File: src/rtl/object_locator.sv
// ---------------------------------------------------------------------------
// object_locator
//
// Computes the centroid of all pixels flagged as belonging to the tracked
// object over one video frame.  Coordinate sums and a hit count are
// accumulated per frame.  At end of frame the totals are snapshotted and two
// restoring dividers (x and y, in parallel) run during blanking, one quotient
// bit per cycle.  The last valid centre is held between updates.
//
// Ports:
//   clk          in   system clock
//   aresetn      in   asynchronous active-low reset
//   enable       in   pixel strobe, inputs sampled only when high
//   is_target    in   current pixel belongs to the object
//   x_pos        in   current pixel x  [DISP_WIDTH]
//   y_pos        in   current pixel y  [DISP_WIDTH]
//   end_of_frame in   one-cycle pulse after the last pixel of a frame
//   x_obj        out  centroid x, registered  [DISP_WIDTH]
//   y_obj        out  centroid y, registered  [DISP_WIDTH]
//   obj_found    out  last completed frame had at least MIN_PIXELS hits
//   pos_update   out  one-cycle pulse when the outputs refresh
//   busy         out  divider running
// ---------------------------------------------------------------------------
module object_locator #(
    parameter int DISP_WIDTH = 11,
    parameter int MIN_PIXELS = 16
) (
    input  logic                  clk,
    input  logic                  aresetn,
    input  logic                  enable,
    input  logic                  is_target,
    input  logic [DISP_WIDTH-1:0] x_pos,
    input  logic [DISP_WIDTH-1:0] y_pos,
    input  logic                  end_of_frame,
    output logic [DISP_WIDTH-1:0] x_obj,
    output logic [DISP_WIDTH-1:0] y_obj,
    output logic                  obj_found,
    output logic                  pos_update,
    output logic                  busy
);

    localparam int CNT_WIDTH  = 2 * DISP_WIDTH;
    localparam int SUM_WIDTH  = 3 * DISP_WIDTH;
    localparam int ITER_WIDTH = $clog2(SUM_WIDTH + 1);

    localparam logic [ITER_WIDTH-1:0] LAST_ITER = ITER_WIDTH'(SUM_WIDTH - 1);
    localparam logic [ITER_WIDTH-1:0] ITER_ONE  = ITER_WIDTH'(1);
    localparam logic [CNT_WIDTH-1:0]  MIN_CNT   = CNT_WIDTH'(MIN_PIXELS);
    localparam logic [CNT_WIDTH-1:0]  CNT_ONE   = CNT_WIDTH'(1);

    typedef enum logic [1:0] {
        ST_IDLE   = 2'd0,
        ST_DIVIDE = 2'd1,
        ST_DONE   = 2'd2
    } state_t;

    // One restoring-division step: shift the next dividend bit into the
    // partial remainder, subtract the divisor when it fits, and shift the
    // resulting quotient bit into the low end of the dividend register.
    // Returns {new_remainder, new_quotient_register}.
    function automatic logic [CNT_WIDTH+SUM_WIDTH-1:0] div_step(
        input logic [CNT_WIDTH-1:0] rem,
        input logic [SUM_WIDTH-1:0] quo,
        input logic [CNT_WIDTH-1:0] dvsr
    );
        logic [CNT_WIDTH:0]   trial;
        logic [CNT_WIDTH-1:0] diff;
        trial = {rem, quo[SUM_WIDTH-1]};
        // The difference is smaller than the divisor, so its low bits suffice.
        diff  = trial[CNT_WIDTH-1:0] - dvsr;
        if (trial >= {1'b0, dvsr}) begin
            return {diff, quo[SUM_WIDTH-2:0], 1'b1};
        end else begin
            return {trial[CNT_WIDTH-1:0], quo[SUM_WIDTH-2:0], 1'b0};
        end
    endfunction

    state_t                  state_r;
    state_t                  state_next_s;

    logic                    hit_s;
    logic [SUM_WIDTH-1:0]    x_inc_s;
    logic [SUM_WIDTH-1:0]    y_inc_s;
    logic [CNT_WIDTH-1:0]    cnt_inc_s;
    logic [SUM_WIDTH-1:0]    sum_x_tot_s;
    logic [SUM_WIDTH-1:0]    sum_y_tot_s;
    logic [CNT_WIDTH-1:0]    count_tot_s;

    logic [SUM_WIDTH-1:0]    sum_x_r;
    logic [SUM_WIDTH-1:0]    sum_y_r;
    logic [CNT_WIDTH-1:0]    count_r;

    logic [CNT_WIDTH-1:0]    rem_x_r;
    logic [CNT_WIDTH-1:0]    rem_y_r;
    logic [SUM_WIDTH-1:0]    quo_x_r;
    logic [SUM_WIDTH-1:0]    quo_y_r;
    logic [CNT_WIDTH-1:0]    dvsr_r;
    logic [ITER_WIDTH-1:0]   iter_r;

    logic [CNT_WIDTH+SUM_WIDTH-1:0] step_x_s;
    logic [CNT_WIDTH+SUM_WIDTH-1:0] step_y_s;

    logic [DISP_WIDTH-1:0]   x_obj_r;
    logic [DISP_WIDTH-1:0]   y_obj_r;
    logic                    obj_found_r;
    logic                    pos_update_r;
    logic                    busy_r;

    // Running totals including the current pixel, so a hit on the
    // end_of_frame cycle still lands in the frame that is ending.
    always_comb begin
        hit_s       = enable & is_target;
        x_inc_s     = {SUM_WIDTH{1'b0}};
        y_inc_s     = {SUM_WIDTH{1'b0}};
        cnt_inc_s   = {CNT_WIDTH{1'b0}};
        if (hit_s) begin
            x_inc_s   = SUM_WIDTH'(x_pos);
            y_inc_s   = SUM_WIDTH'(y_pos);
            cnt_inc_s = CNT_ONE;
        end else begin
            x_inc_s   = {SUM_WIDTH{1'b0}};
            y_inc_s   = {SUM_WIDTH{1'b0}};
            cnt_inc_s = {CNT_WIDTH{1'b0}};
        end
        sum_x_tot_s = sum_x_r + x_inc_s;
        sum_y_tot_s = sum_y_r + y_inc_s;
        count_tot_s = count_r + cnt_inc_s;
    end

    // Frame accumulators: run in every state, cleared on every end_of_frame
    // (whether or not the totals are taken by the divider).
    always_ff @(posedge clk or negedge aresetn) begin
        if (!aresetn) begin
            sum_x_r <= {SUM_WIDTH{1'b0}};
            sum_y_r <= {SUM_WIDTH{1'b0}};
            count_r <= {CNT_WIDTH{1'b0}};
        end else if (end_of_frame) begin
            sum_x_r <= {SUM_WIDTH{1'b0}};
            sum_y_r <= {SUM_WIDTH{1'b0}};
            count_r <= {CNT_WIDTH{1'b0}};
        end else begin
            sum_x_r <= sum_x_tot_s;
            sum_y_r <= sum_y_tot_s;
            count_r <= count_tot_s;
        end
    end

    // FSM state register.
    always_ff @(posedge clk or negedge aresetn) begin
        if (!aresetn) begin
            state_r <= ST_IDLE;
        end else begin
            state_r <= state_next_s;
        end
    end

    // FSM next-state logic; end_of_frame is only acted upon in IDLE.
    always_comb begin
        state_next_s = state_r;
        case (state_r)
            ST_IDLE: begin
                if (end_of_frame) begin
                    state_next_s = ST_DIVIDE;
                end else begin
                    state_next_s = ST_IDLE;
                end
            end
            ST_DIVIDE: begin
                if (iter_r == LAST_ITER) begin
                    state_next_s = ST_DONE;
                end else begin
                    state_next_s = ST_DIVIDE;
                end
            end
            ST_DONE: begin
                state_next_s = ST_IDLE;
            end
            default: begin
                state_next_s = ST_IDLE;
            end
        endcase
    end

    // Next divider step for both axes.
    always_comb begin
        step_x_s = div_step(rem_x_r, quo_x_r, dvsr_r);
        step_y_s = div_step(rem_y_r, quo_y_r, dvsr_r);
    end

    // Divider datapath: snapshot on an accepted end_of_frame, then one
    // quotient bit per DIVIDE cycle.  A zero divisor just yields garbage that
    // the output stage discards because the count is below the threshold.
    always_ff @(posedge clk or negedge aresetn) begin
        if (!aresetn) begin
            rem_x_r <= {CNT_WIDTH{1'b0}};
            rem_y_r <= {CNT_WIDTH{1'b0}};
            quo_x_r <= {SUM_WIDTH{1'b0}};
            quo_y_r <= {SUM_WIDTH{1'b0}};
            dvsr_r  <= {CNT_WIDTH{1'b0}};
            iter_r  <= {ITER_WIDTH{1'b0}};
        end else begin
            case (state_r)
                ST_IDLE: begin
                    if (end_of_frame) begin
                        rem_x_r <= {CNT_WIDTH{1'b0}};
                        rem_y_r <= {CNT_WIDTH{1'b0}};
                        quo_x_r <= sum_x_tot_s;
                        quo_y_r <= sum_y_tot_s;
                        dvsr_r  <= count_tot_s;
                        iter_r  <= {ITER_WIDTH{1'b0}};
                    end
                end
                ST_DIVIDE: begin
                    {rem_x_r, quo_x_r} <= step_x_s;
                    {rem_y_r, quo_y_r} <= step_y_s;
                    iter_r             <= iter_r + ITER_ONE;
                end
                default: begin
                    iter_r <= iter_r;
                end
            endcase
        end
    end

    // Output stage: refresh in DONE only; positions are held when the frame
    // did not contain enough hits.
    always_ff @(posedge clk or negedge aresetn) begin
        if (!aresetn) begin
            x_obj_r      <= {DISP_WIDTH{1'b0}};
            y_obj_r      <= {DISP_WIDTH{1'b0}};
            obj_found_r  <= 1'b0;
            pos_update_r <= 1'b0;
            busy_r       <= 1'b0;
        end else begin
            pos_update_r <= (state_r == ST_DONE);
            busy_r       <= (state_next_s != ST_IDLE);
            if (state_r == ST_DONE) begin
                if (dvsr_r >= MIN_CNT) begin
                    // Mean is below 2^DISP_WIDTH, so the low bits are exact.
                    x_obj_r     <= quo_x_r[DISP_WIDTH-1:0];
                    y_obj_r     <= quo_y_r[DISP_WIDTH-1:0];
                    obj_found_r <= 1'b1;
                end else begin
                    obj_found_r <= 1'b0;
                end
            end
        end
    end

    assign x_obj      = x_obj_r;
    assign y_obj      = y_obj_r;
    assign obj_found  = obj_found_r;
    assign pos_update = pos_update_r;
    assign busy       = busy_r;

endmodule

File: config.mk
export PLATFORM = asap7
export DESIGN_NAME = object_locator
export DESIGN_NICKNAME = d
export VERILOG_FILES = /design/src/rtl/object_locator.sv
export SDC_FILE = /design/constraint.sdc
export NUM_CORES = 1
export LEC_CHECK = 0
export BUFFER_PORTS_ARGS = -buffer_cell BUFx2_ASAP7_75t_R
export CORE_MARGIN = 1.5
export CORE_UTILIZATION = 55
export CORNER = BC
export CTS_CLUSTER_DIAMETER = 15
export DETAILED_ROUTE_END_ITERATION = 6
export MAX_ROUTING_LAYER = M5
export PLACE_DENSITY = 0.82
export RECOVER_POWER = 100
export SYNTH_ARGS = -nofsm -noshare
export SYNTH_HDL_FRONTEND = slang
export SYNTH_SLANG_ARGS = --single-unit
File: constraint.sdc
# times in ps, capacitances in fF
create_clock -name clk -period 420 [get_ports clk]
set_clock_uncertainty 15 [all_clocks]
set_input_delay 42 -clock clk [delete_from_list [all_inputs] [get_ports clk]]
set_output_delay 42 -clock clk [all_outputs]
set_load 5 [all_outputs]
# [Yosys cells after proc, flatten, opt, wreduce, memory -nomap -nowiden]
# Index checks and enable logic that the tools add are counted.
[word_totals] ram_bits=0 out_inout_bits=25 mem_count=0 latchBits=0 mem_bits_ro=0 input_bits=27 wordCells=56 ff_bits=253
[op_classes] n_reduce_logical=6 n_shift=0 bitwise=1 n_lt_le_gt_ge=3 multipliers=0 muxes=21 div=0 addsub=6 n_eq_ne=4
[ops] op="2-to-1 mux 33 bit" n=4
[ops] op="case mux 33 bit (2 select lines)" n=2
[ops] op="2-to-1 mux 55 bit" n=2
[ops] op="case mux 22 bit (2 select lines)" n=2
[ops] op="adder 33 bit" n=2
[ops] op="greater-or-equal comparator 23 x 22 -> 1 bit" n=2
[ops] op="2-to-1 mux 22 bit" n=2
[ops] op="subtractor 22 bit" n=2
[ops] op="adder 22 bit" n=1
[ops] op="greater-or-equal comparator 22 x 5 -> 1 bit, second input constant" n=1
[ops] op="2-to-1 mux 11 bit" n=2
[ops] op="case mux 6 bit (2 select lines)" n=1
[ops] op="adder 6 x 1 -> 6 bit, second input constant" n=1
[ops] op="equality test 6 bit, second input constant" n=1
[ops] op="2-to-1 mux 6 bit" n=1
[ops] op="AND reduction 2 bit" n=3
[ops] op="case mux 2 bit (2 select lines)" n=1
[ops] op="nonzero test 2 bit" n=2
[ops] op="2-to-1 mux 1 bit" n=3
[ops] op="equality test 2 x 1 -> 1 bit, second input constant" n=1
[ops] op="equality test 2 bit, second input constant" n=1
[ops] op="zero test 2 bit" n=1
[ops] op="2-to-1 mux 2 bit" n=1
[ops] op="!= test 2 bit, second input constant" n=1
[ops] op="AND 1 bit" n=1

# [Longest topological paths before layout]
# Gate-level depths: netlist (run 1).
[logic_depth] word_depth=5 depth_mapped=17 mapped_depth_nobuf=13

# [Worst setup path before layout (run 1)]
# Ideal clock, no wire load.
[synth_path] kind="in2reg" from="input port is_target" to="register quo_x_r[29]" setup_time_ps=15.2 path_slack_ps=-5.4 required_time_ps=389.8 t_arrival_ps=395.2 n_path_buf=5 stages=17 path_cell_list="BUFx6f AND2x2 BUFx2 BUFx2 BUFx2 AND3x1 INVx1 FAx1 OA21x2 OA22x2 AO32x1 AO32x1 AOI21x1 BUFx2 OR5x1 XNOR2x2 OAI21x1"
[synth_via] elab_chain_cells=5
[synth_lines] item="start: declaration" line="31" text="input logic is_target,"
[synth_lines] item="AND 1 bit" line="112" text="hit_s = enable & is_target;"
[synth_lines] item="2-to-1 mux 11 bit" line="116" text="if (hit_s) begin"
[synth_lines] item="adder 33 bit" line="125" text="sum_x_tot_s = sum_x_r + x_inc_s;"
[synth_lines] item="2-to-1 mux 33 bit" line="204" text="if (end_of_frame) begin"
[synth_lines] item="case mux 33 bit (2 select lines)" line="202" text="case (state_r)"
[synth_lines] item="end signal: assignment" line="197" text="quo_x_r <= {SUM_WIDTH{1'b0}};"
[synth_lines] item="end signal: assignment" line="207" text="quo_x_r <= sum_x_tot_s;"
[synth_lines] item="end signal: assignment" line="214" text="{rem_x_r, quo_x_r} <= step_x_s;"
[synth_lines] item="end: declaration" line="95" text="logic [SUM_WIDTH-1:0] quo_x_r;"
# Every way passes these cells. The select of a mux whose other input is x is not followed.
# A chain may end at the register's enable or synchronous reset.

# [Final worst setup path (run 1)]
[layout_path] from="register dvsr_r[0]" to="register rem_x_r[16]"
[layout_via] elab_chain_cells=3 word_cells_on_any_way=4 cone_classes="add/sub: 1; order compare: 1; mux: 2"
[layout_lines] item="start: declaration" line="97" text="logic [CNT_WIDTH-1:0] dvsr_r;"
[layout_lines] item="start signal: assignment" line="199" text="dvsr_r <= {CNT_WIDTH{1'b0}};"
[layout_lines] item="start signal: assignment" line="209" text="dvsr_r <= count_tot_s;"
[layout_lines] item="subtractor 22 bit or greater-or-equal comparator 23 x 22 -> 1 bit (tied branches)" line="70, 71"
[layout_lines] item="2-to-1 mux 55 bit *" line="71" text="if (trial >= {1'b0, dvsr}) begin"
[layout_lines] item="case mux 22 bit (2 select lines) *" line="202"
[layout_lines] item="end signal: assignment" line="195" text="rem_x_r <= {CNT_WIDTH{1'b0}};"
[layout_lines] item="end signal: assignment" line="205" text="rem_x_r <= {CNT_WIDTH{1'b0}};"
[layout_lines] item="end signal: assignment" line="214"
[layout_lines] item="end: declaration" line="93" text="logic [CNT_WIDTH-1:0] rem_x_r;"
# Mark *: on every way between the ends. The rest lies on a longest branch, timed or not.

==> summary.md, run 1 <==
| Metric | Value |
|---|---|
| Crit path capture | rem_x_r[16] |
| Peak VDD IR | 0.00981 V |
| Leak | around 140 nW |
| Syn Std Cell Area | 247 µm² |
| Worst Path Buf+Inv | 3 |
| GR Overflow Total | 0 |
| Sequential share of power | 27.3% |
| Worst Path Class, Setup | reg2reg |
| Synthesized area per cell | 0.145 µm² |
| Final ANT Viol Nets | 0 |
| Post-route clock period utilization | 95.6% |
| Sw frac | 38.8% |
| Post-layout min period | 402 ps |
| Wl on M2 | 1740 µm |
| Finish-stage setup viols | 0 |
| Finished Cell Area | 270 µm² |
| GRT Util Overall | approximately 13% |
| Top post-synthesis cells by area | DFFASRHQNx1, XNOR2x2, OAI21x1 |
| RSZ-0062 raised after global routing | no |
| CTS root buffer | BUFx4 |
| R2R Setup Slk | 18 ps |
| Inserted Clock Buffers | 30 |
| Yosys reg bits | 253 |
| Routed WL | 4970 µm |
| Seq/Total Area, Yosys | roughly two fifths |
| Die H | 24.2 µm |
| Die Area | 586 µm² |
| Cells after synthesis | approximately 1700 |
| Row count | 78 |
| Wire length on M4 | 547 µm |
| DR WL M3 | between 2000 and 3000 µm |
| Comb power frac | 57.9% |
| Clock-pin slew on the worst setup and hold paths | 13 ps |
| Drt first-iter violations | 511 |
| # DRC | 0 |
| Clk network pwr share | 14.8% |
| Net Switching | 0.00212 W |
| Slew @ Worst Pin | 291 ps |
| Critical path data arrival time | 449 ps |
| First-pass GRT wire length | a little under 8000 µm |
| FF-to-FF End | rem_x_r[16] |
| Largest net degree at the start of global routing | 71 |
| Reg2Reg Depth | 14 |
| Synthesis Warnings | 1 |
| Maximum clock rate | between 2000 and 2500 MHz |
| Nets | 2002 |
| Max-slew violation total from the final report | 0 |
| DR vias/cell | 8.06 |
| Clk Latency, worst-skew pair | 83 ps |
| Vias in the first global route | 15529 |
| Commonest cells in the synthesized netlist | DFFASRHQNx1, INVx1, XNOR2x2, NOR2x1, BUFx2 |
| Internal | 0.00335 W |
| Max Cap Viol | 0 |
| Hold Crit Class | in2reg |
| CP Depth | 14 |
| CTS max path bufs | 3 |
| Worst setup EP type | register |
| Main synth FF type | DFFASRHQNx1 |
| DRT Pass-1 Iters | 4 |
| Worst slew margin | 9.04% |
| ANT cells | 0 |
| Hold-fix buffers, CTS | 12 |
| Final worst setup slack | 18.3 ps |
| Total number of vias | around 17000 |
| Synthesis-to-layout area growth | 9.29% |
| Cell Chain, Critical Path | INVx1, AND2x2, FAx1, INVx1, FAx1, MAJx2, MAJx2, AO221x1, AO211x2, AO211x2, BUFx3, AND3x1, NAND2x1, NAND3x1 |
| CP Launch Type | register |
| WL per Instance | 2.32 µm |
| Crit path required time | 468 ps |
| Fin. Hold Viols | 0 |
| Status | finished, final reports clean |
| Core Area | 446 µm² |
| IO buf count | just over 50 |
| Routability Congestion | 0.652 |
| Power Total | 0.00547 W |
| Slowest stage delay, CP | approximately 52 ps |
| Synth unique cells | 43 |
| # Post-CTS Setup Buffers | 0 |
| Hpwl dp | 3560 µm |
| Crit. Startpoint | dvsr_r[0] |
| Setup TNS | 0 ps |
| Initial Util | between 50% and 60% |
| H-Tree Depth | 1 |
| Place WS | 26.0 ps |
| Ratio of cells with drive above 1 in the final layout | a little under a third |
| Placed Area | between 200 and 300 µm² |
| Largest delay share family, worst path | compound AO/OA/AOI/OAI gates |
| Core Util, Final | 60.6% |
| PostCTS Resize Cnt | 0 |
| Power per cell area | between 20000 and 25000 mW/mm² |
| Worst r2r src | dvsr_r[0] |
| Count leader, synth | DFFASRHQNx1 |
| I/O pin count | 52 |
| CTS sink count | ~250 |
| Crit-path slowest cell | DFFASRHQNx1 |
| Synth area leader | DFFASRHQNx1 |
| Share of Yosys cell area claimed by the top area cell type | 38.8% |
| Width of the die | 24.2 µm |
| Crit Path Max Fanout | 17 |
| CTS tree | built |
| Synth async-reset ratio | 100% |
power groups by stage:
stage	logic, W	clock network, W	registers, W
after floorplan	0.00298	0	0.00138
after global placement	0.00310	0	0.00150
after detailed placement	0.00315	0	0.00151
after CTS	0.00316	0.000812	0.00149
after global routing	0.00329	0.000847	0.00151
final	0.00317	0.000810	0.00149
worst min-delay path by stage:
stage	slack, ps	cells past startpoint	endpoint	from
3_3_place_gp	23	1	obj_found	obj_found
3_5_place_dp	24	1	obj_found	obj_found
4_1_cts	0.1	6	sum_y_r[4]	y_pos[4]
5_1_grt	0.4	5	sum_y_r[4]	y_pos[3]
6_report	3	4	sum_x_r[13]	end_of_frame
2_1_floorplan	10	0	busy	aresetn
tightest hold or removal path: cells and delay by family:
family	cells	cell delay (ps)
buf+inv	3	51
simple gates	1	18
cell usage in the layout (no fill, tap or decap), drive strengths merged, types with 3 or more instances in the layout:
cell type  Yosys  routed
AOI221         3       3
AND4          19      19
FA             5       5
NOR2         102     102
AOI21         31      31
AOI211         6       6
AND2          90      90
AO221          9       9
OA211         24      24
BUF          104     138
AO31           6       6
MAJ           31      31
OAI22          8       8
INV          165     168
OAI21         81      81
AND3          84      84
AO211          4       4
DFFASRHQN    253     253
OR5           17      17
AND5           6       6
AO32          68      68
TIEHI          1     253
NAND2         62      62
OA222         16      16
OA21          49      49
OA22          41      41
OR2           25      25
OR3           49      49
NAND3         20      20
AO21          83      83
OR4           28      28
XNOR2        157     157
XOR2          20      20
AO22          23      23
cell families after synthesis:
logic type / synth area share (%)
compound gates: 22.5
xor+xnor: 11.5
fa+ha+maj: 2.06
buf+inv: 6.05
flops: 38.8
other cells: 0.0177
simple gates: 19.1
through the flow:
| stage | hold WS (ps) | cells |
|---|---|---|
| after floorplan | 10.1 | 1951 |
| after global placement | 23.4 | 2081 |
| after detailed placement | 24.2 | 2081 |
| after CTS | 0.135 | 2144 |
| after global routing | 0.386 | 2145 |
| final | 3.13 | 2145 |
metal layers:
layer	part of all wire [%]	GRT usage, %	vias to the layer above
M4	11	1.48	109
M3	52	21.1	1143
M2	35	24.0	9767
M5	2.3	1.79	0
M6	0	-	0
M7	0	-	-
M1	-	-	6263
sequential cells by signal, indices dropped and copies added, names as in the netlist:
| name | count |
|---|---|
| busy | 1 |
| count_r | 22 |
| dvsr_r | 22 |
| iter_r | 6 |
| obj_found | 1 |
| pos_update | 1 |
| quo_x_r | 33 |
| quo_y_r | 33 |
| rem_x_r | 22 |
| rem_y_r | 22 |
| state_r | 2 |
| sum_x_r | 33 |
| sum_y_r | 33 |
| x_obj | 11 |
| y_obj | 11 |
cell type report:
type                       instances  area, µm²
clock buffer                      47       7.63
clock inverter                     4      0.569
fill                            2139        176
inverter                         165       7.22
multi-input combinational       1176        136
sequential                       253       95.9
tap                              156       4.55
tie                              253       11.1
timing repair buffer              91       6.94
Note: power is estimated with default switching activity, not from simulation.
==> inputs of run 2 (changes only) <==
--- a/config.mk
+++ b/config.mk
@@ -7,12 +7,12 @@
 export LEC_CHECK = 0
 export BUFFER_PORTS_ARGS = -buffer_cell BUFx2_ASAP7_75t_R
 export CORE_MARGIN = 1.5
-export CORE_UTILIZATION = 55
+export CORE_UTILIZATION = 26
 export CORNER = BC
 export CTS_CLUSTER_DIAMETER = 15
 export DETAILED_ROUTE_END_ITERATION = 6
 export MAX_ROUTING_LAYER = M5
-export PLACE_DENSITY = 0.82
+export PLACE_DENSITY = 0.49
 export RECOVER_POWER = 100
 export SYNTH_ARGS = -nofsm -noshare
 export SYNTH_HDL_FRONTEND = slang
==> summary.md, run 2 (synthesized netlist as in run 1, its figures left out) <==
| Metric | Value |
|---|---|
| Status | finished with violations |
| Failing checks | max-capacitance violations, max-slew violations |
| DRT Pass-1 Iters | 4 (unchanged) |
| # DRC | 0 (unchanged) |
| ANT cells | 0 (unchanged) |
| GR Overflow Total | 0 (unchanged) |
| Worst slew margin | -10.2% (-19 points) |
| DR vias/cell | 7.68 (-4.6%) |
| CTS sink count | 253 (unchanged) |
| Hold Path Depth | 4 (unchanged) |
| Crit path required time | 454 ps (-13 ps) |
| CP Depth | 13 (-1) |
| Ratio of cells with drive above 1 in the final layout | 29.7% (-0.99 points) |
| Most frequent cells in the layout | DFFASRHQNx1, TIEHIx1, INVx1 |
| Die Area | 0.00114 mm² (+95%) |
| Finish-stage setup viols | 0 (unchanged) |
| Crit-path slowest cell | DFFASRHQNx1 |
| RSZ-0062 raised after global routing | no |
| Worst Path Class, Setup | reg2reg |
| Clock-pin slew on the worst setup and hold paths | 16 ps (+3 ps) |
| Post-layout min period | 396 ps (-5.69 ps) |
| Drt first-iter violations | 418 (-18%) |
| Total number of vias | 17244 (-0.22%) |
| Die H | 33.8 µm (+40%) |
| First-pass GRT wire length | 8780 µm (+11%) |
| Largest delay share family, worst path | compound AO/OA/AOI/OAI gates |
| Crit Path Max Fanout | 18 (+1) |
| Final ANT Viol Nets | 0 (unchanged) |
| Hpwl dp | 4110 µm (+15%) |
| Post-route clock period utilization | 94.3% (-1.4 points) |
| Width of the die | 33.8 µm (+40%) |
| Cell Chain, Critical Path | INVx1, AND2x2, FAx1, INVx1, FAx1, MAJx2, MAJx2, AO221x1, AO211x2, AO211x2, BUFx3, AO21x1, AO32x1 |
| Slew @ Worst Pin | 353 ps (+61.6 ps) |
| Leak | 139 nW (-0.56%) |
| Core Area | 939 µm² (+110%) |
| CTS root buffer | BUFx8 |
| Slowest stage delay, CP | 52 ps (about the same) |
| Largest net degree at the start of global routing | 79 (+11%) |
| Reg2Reg Depth | 13 (-1) |
| Initial Util | 26.3% (-29 points) |
| CP Launch Type | register |
| Fin. Hold Viols | 0 (unchanged) |
| Worst Path Buf+Inv | 3 (unchanged) |
| Clk Latency, worst-skew pair | 67 ps (-15 ps) |
| Nets | 1984 (-0.90%) |
| Hold Crit Class | in2reg |
| CTS tree | built |
| Row count | 113 (+45%) |
| WL per Instance | 2.59 µm (+12%) |
| IO buf count | 51 (unchanged) |
| CTS max path bufs | 3 (unchanged) |
| Vias in the first global route | 15275 (-1.6%) |
| Routability Congestion | 0.607 (-7.0%) |
| Hold WS | 6.84 ps (+3.70 ps) |
| H-Tree Depth | 1 (unchanged) |
| Max Cap Viol | 1 (+1) |
| I/O pin count | 52 (unchanged) |
| Routed WL | 5810 µm (+17%) |
| Peak VDD IR | 0.00598 V (-39%) |
| Synthesis-to-layout area growth | 10.1% |
| Power per cell area | 20000 mW/mm² (-1.1%) |
| Critical path data arrival time | 430 ps (-19 ps) |
| GRT Util Overall | 7.66% (-5.3 points) |
| Maximum clock rate | 2530 MHz (+1.4%) |
| Inserted Clock Buffers | 17 (-43%) |
| Worst setup EP type | register |
| Setup TNS | 0 ps (unchanged) |
| Max-slew violation total from the final report | 79 (+79) |
| # Post-CTS Setup Buffers | 0 (unchanged) |
[run 2: worst paths after layout]
check | endpoint | start | slack, ps
max | rem_x_r[9] | dvsr_r[0] | 24
min | sum_y_r[0] | y_pos[0] | 7
max reg2reg | rem_x_r[9] | dvsr_r[0] | 24
min reg2reg | obj_found | obj_found | 24
max in group asynchronous | sum_y_r[6] | aresetn | 165
min in group asynchronous | dvsr_r[7] | aresetn | 37
[run 2: tightest hold or removal path: cells and delay by family]
kind | cells | cell delay, ps
xor gates and xnor gates | 1 | 22
and+or+nand+nor | 2 | 23
buffers and inverters | 1 | 13
[run 2: final cells by class]
type	count	area (µm²)
clock buffer	22	5.85
clock inverter	6	0.962
fill	4216	667
inverter	165	7.22
multi-input combinational	1176	136
sequential	253	95.9
tap	283	8.25
tie	253	11.1
timing repair buffer	86	6.52
[run 2: per-layer routing]
layer | vias up | GRT usage [%] | wire, µm
M5 | 0 | 0.883 | 136
M4 | 87 | 0.803 | 349
M1 | 6217 | - | -
M7 | - | - | 0
M2 | 10178 | 15.0 | 2500
M6 | 0 | - | 0
M3 | 762 | 11.9 | 2820
[run 2: metrics by stage]
stage	worst slack [ps]	utilization [%]	power [W]	instances	cell area, µm²
after CTS	26.6	29.0	0.00547	2244	273
after detailed placement	27.1	28.3	0.00471	2212	266
after global placement	27.7	28.3	0.00469	2212	266
final	24.0	29.0	0.00545	2244	272
after global routing	11.0	29.0	0.00565	2244	272
after floorplan	3.77	-	0.00436	1951	258
[run 2: repair_timing]
action	4_1_cts	5_1_grt
gates resized for setup	0	0
endpoints found under the hold margin	64	0
hold buffers	4	0
[run 2: report_power, final]
part / internal [W] / switching (W)
sequential: 0.00115 / 0.000336
combinational: 0.00174 / 0.00147
clock: 0.000397 / 0.000355
==> inputs of run 3 (changes only) <==
--- a/config.mk
+++ b/config.mk
@@ -12,7 +12,7 @@
 export CTS_CLUSTER_DIAMETER = 15
 export DETAILED_ROUTE_END_ITERATION = 6
 export MAX_ROUTING_LAYER = M5
-export PLACE_DENSITY = 0.49
+export PLACE_DENSITY = 0.47
 export RECOVER_POWER = 100
 export SYNTH_ARGS = -nofsm -noshare
 export SYNTH_HDL_FRONTEND = slang
==> constraint.sdc (replaced) <==
# times in ps, capacitances in fF
create_clock -name clk -period 500 [get_ports clk]
set_clock_uncertainty 15 [all_clocks]
set_input_delay 50 -clock clk [delete_from_list [all_inputs] [get_ports clk]]
set_output_delay 50 -clock clk [all_outputs]
set_load 5 [all_outputs]
==> summary.md, run 3 (synthesized netlist as in run 1, its figures left out) <==
| Metric | Value |
|---|---|
| Finish-stage setup viols | 0 (unchanged) |
| I/O pin count | 52 (unchanged) |
| Worst Path Class, Setup | reg2reg |
| Crit Path Max Fanout | 24 (+6) |
| CTS root buffer | BUFx8 |
| Peak VDD IR | 0.00422 V (-29%) |
| Max Cap Viol | 1 (unchanged) |
| First-pass GRT wire length | 8920 µm (+1.6%) |
| CTS tree | built |
| DRT Pass-1 Iters | 4 (unchanged) |
| Worst setup EP type | register |
| Worst Hold End | count_r[8] |
| Most frequent cells in the layout | DFFASRHQNx1, TIEHIx1, INVx1 |
| CP Launch Type | register |
| Start point of the worst hold path | end_of_frame |
| Width of the die | 33.8 µm (unchanged) |
| Fin. Hold Viols | 0 (unchanged) |
| IO buf count | 51 (unchanged) |
| Core Area | 939 µm² (unchanged) |
| Leak | 138 nW (-0.58%) |
| DR vias/cell | 7.70 (+0.14%) |
| Crit. Startpoint | dvsr_r[0] |
| Vias in the first global route | 15473 (+1.3%) |
| Power Total | 0.00456 W (-16%) |
| Worst r2r src | dvsr_r[0] |
| Maximum clock rate | 2240 MHz (-11%) |
| Number of fill cells | 4255 (+0.93%) |
| GRT Util Overall | 7.78% (+0.12 points) |
| Hold Crit Class | in2reg |
| Slew @ Worst Pin | 320 ps (-32.7 ps) |
| Hold Path Depth | 3 (-1) |
| Clock-pin slew on the worst setup and hold paths | 13 ps (-3 ps) |
| Routed WL | 5900 µm (+1.5%) |
| Ratio of cells with drive above 1 in the final layout | 29.4% (-0.29 points) |
| Final worst setup slack | 53.3 ps (+29.3 ps) |
| WL per Instance | 2.64 µm (+1.9%) |
| Die H | 33.8 µm (unchanged) |
| ANT cells | 0 (unchanged) |
| Failing checks | max-capacitance violations |
| Crit path required time | 533 ps (+79 ps) |
| Die Area | 0.00114 mm² (unchanged) |
| Initial Util | 26.3% (unchanged) |
| Largest net degree at the start of global routing | 86 (+8.9%) |
| H-Tree Depth | 1 (unchanged) |
| Power per cell area | 16800 mW/mm² (-16%) |
| Setup TNS | 0 ps (unchanged) |
| CTS sink count | 253 (unchanged) |
| Reg2Reg Depth | 13 (unchanged) |
| Post-route clock period utilization | 89.3% (-4.9 points) |
| PostCTS Resize Cnt | 0 (unchanged) |
| # Post-CTS Setup Buffers | 0 (unchanged) |
| Final ANT Viol Nets | 0 (unchanged) |
| Inserted Clock Buffers | 17 (unchanged) |
| Hold-fix buffers, CTS | 4 (unchanged) |
| CTS max path bufs | 3 (unchanged) |
| GR Overflow Total | 0 (unchanged) |
| Row count | 113 (unchanged) |
| # DRC | 0 (unchanged) |
| Post-layout min period | 447 ps (+50.7 ps) |
| Status | finished with violations |
| Critical path data arrival time | 480 ps (+49 ps) |
| Clk Latency, worst-skew pair | 70 ps (+2 ps) |
| Synthesis-to-layout area growth | 9.69% |
| Routability Congestion | 0.609 (+0.36%) |
| Place WS | 69.8 ps (+42.7 ps) |
| Max-slew violation total from the final report | 0 (-100%) |
| FF-to-FF End | rem_x_r[8] |
| R2R Setup Slk | 53 ps (+29 ps) |
| Worst slew margin | 0.0290% (+10 points) |
| Drt first-iter violations | 452 (+8.1%) |
| Total number of vias | 17207 (-0.21%) |
| RSZ-0062 raised after global routing | no |
| Hpwl dp | 4200 µm (+2.0%) |
| Nets | 1976 (-0.40%) |
run 3: layout make-up:
| class | instances | area (µm²) | area share (%) |
|---|---|---|---|
| repair buffers | 78 | 5.83 | 2.15 |
| well taps | 283 | 8.25 | 3.04 |
| tie cells | 253 | 11.1 | 4.08 |
| inverters | 165 | 7.22 | 2.66 |
| multi-input cells | 1176 | 136 | 50.3 |
| clock inverters | 6 | 0.787 | 0.290 |
| clock buffers | 22 | 5.80 | 2.14 |
| flip-flops and latches | 253 | 95.9 | 35.4 |
run 3: critical path, stage by stage, from the launching register on:
cell and delay, ps:
DFFASRHQNx1 52, INVx1 20, AND2x2 21, FAx1 22
INVx1 14, FAx1 26, MAJx2 23, MAJx2 20
AO221x1 33, AO211x2 33, AO211x2 55, BUFx2 47
AO21x1 18, AO32x1 17
run 3: worst max-delay path by stage:
stage	endpoint	depth (start not counted)
finish	rem_x_r[8]	13
global route	rem_x_r[8]	13
CTS	rem_x_r[15]	13
detailed placement	rem_x_r[11]	13
global placement	rem_x_r[10]	13
floorplan	quo_x_r[29]	17
run 3: stage by stage:
stage          std cells  util, %  hold slack [ps]  cell area [µm²]
2_1_floorplan       1951        -             18.1              258
3_3_place_gp        2202     28.2             23.7              264
3_5_place_dp        2202     28.2             24.1              264
4_1_cts             2234     28.9             5.21              271
5_1_grt             2236     28.9             8.16              271
6_report            2236     28.9             13.3              271
run 3: power breakdown:
group          switching (W)  total (W)  internal (W)
logic                0.00122    0.00267       0.00144
registers           0.000295    0.00126      0.000969
clock network       0.000299   0.000632      0.000332
run 3: routing by layer:
| metal | vias to the layer above | wire [µm] | track usage (%) |
|---|---|---|---|
| M2 | 10288 | 2650 | 15.3 |
| M4 | 79 | 276 | 0.847 |
| M3 | 639 | 2860 | 12.1 |
| M7 | - | 0 | - |
| M1 | 6201 | - | - |
| M6 | 0 | 0 | - |
| M5 | 0 | 117 | 0.839 |
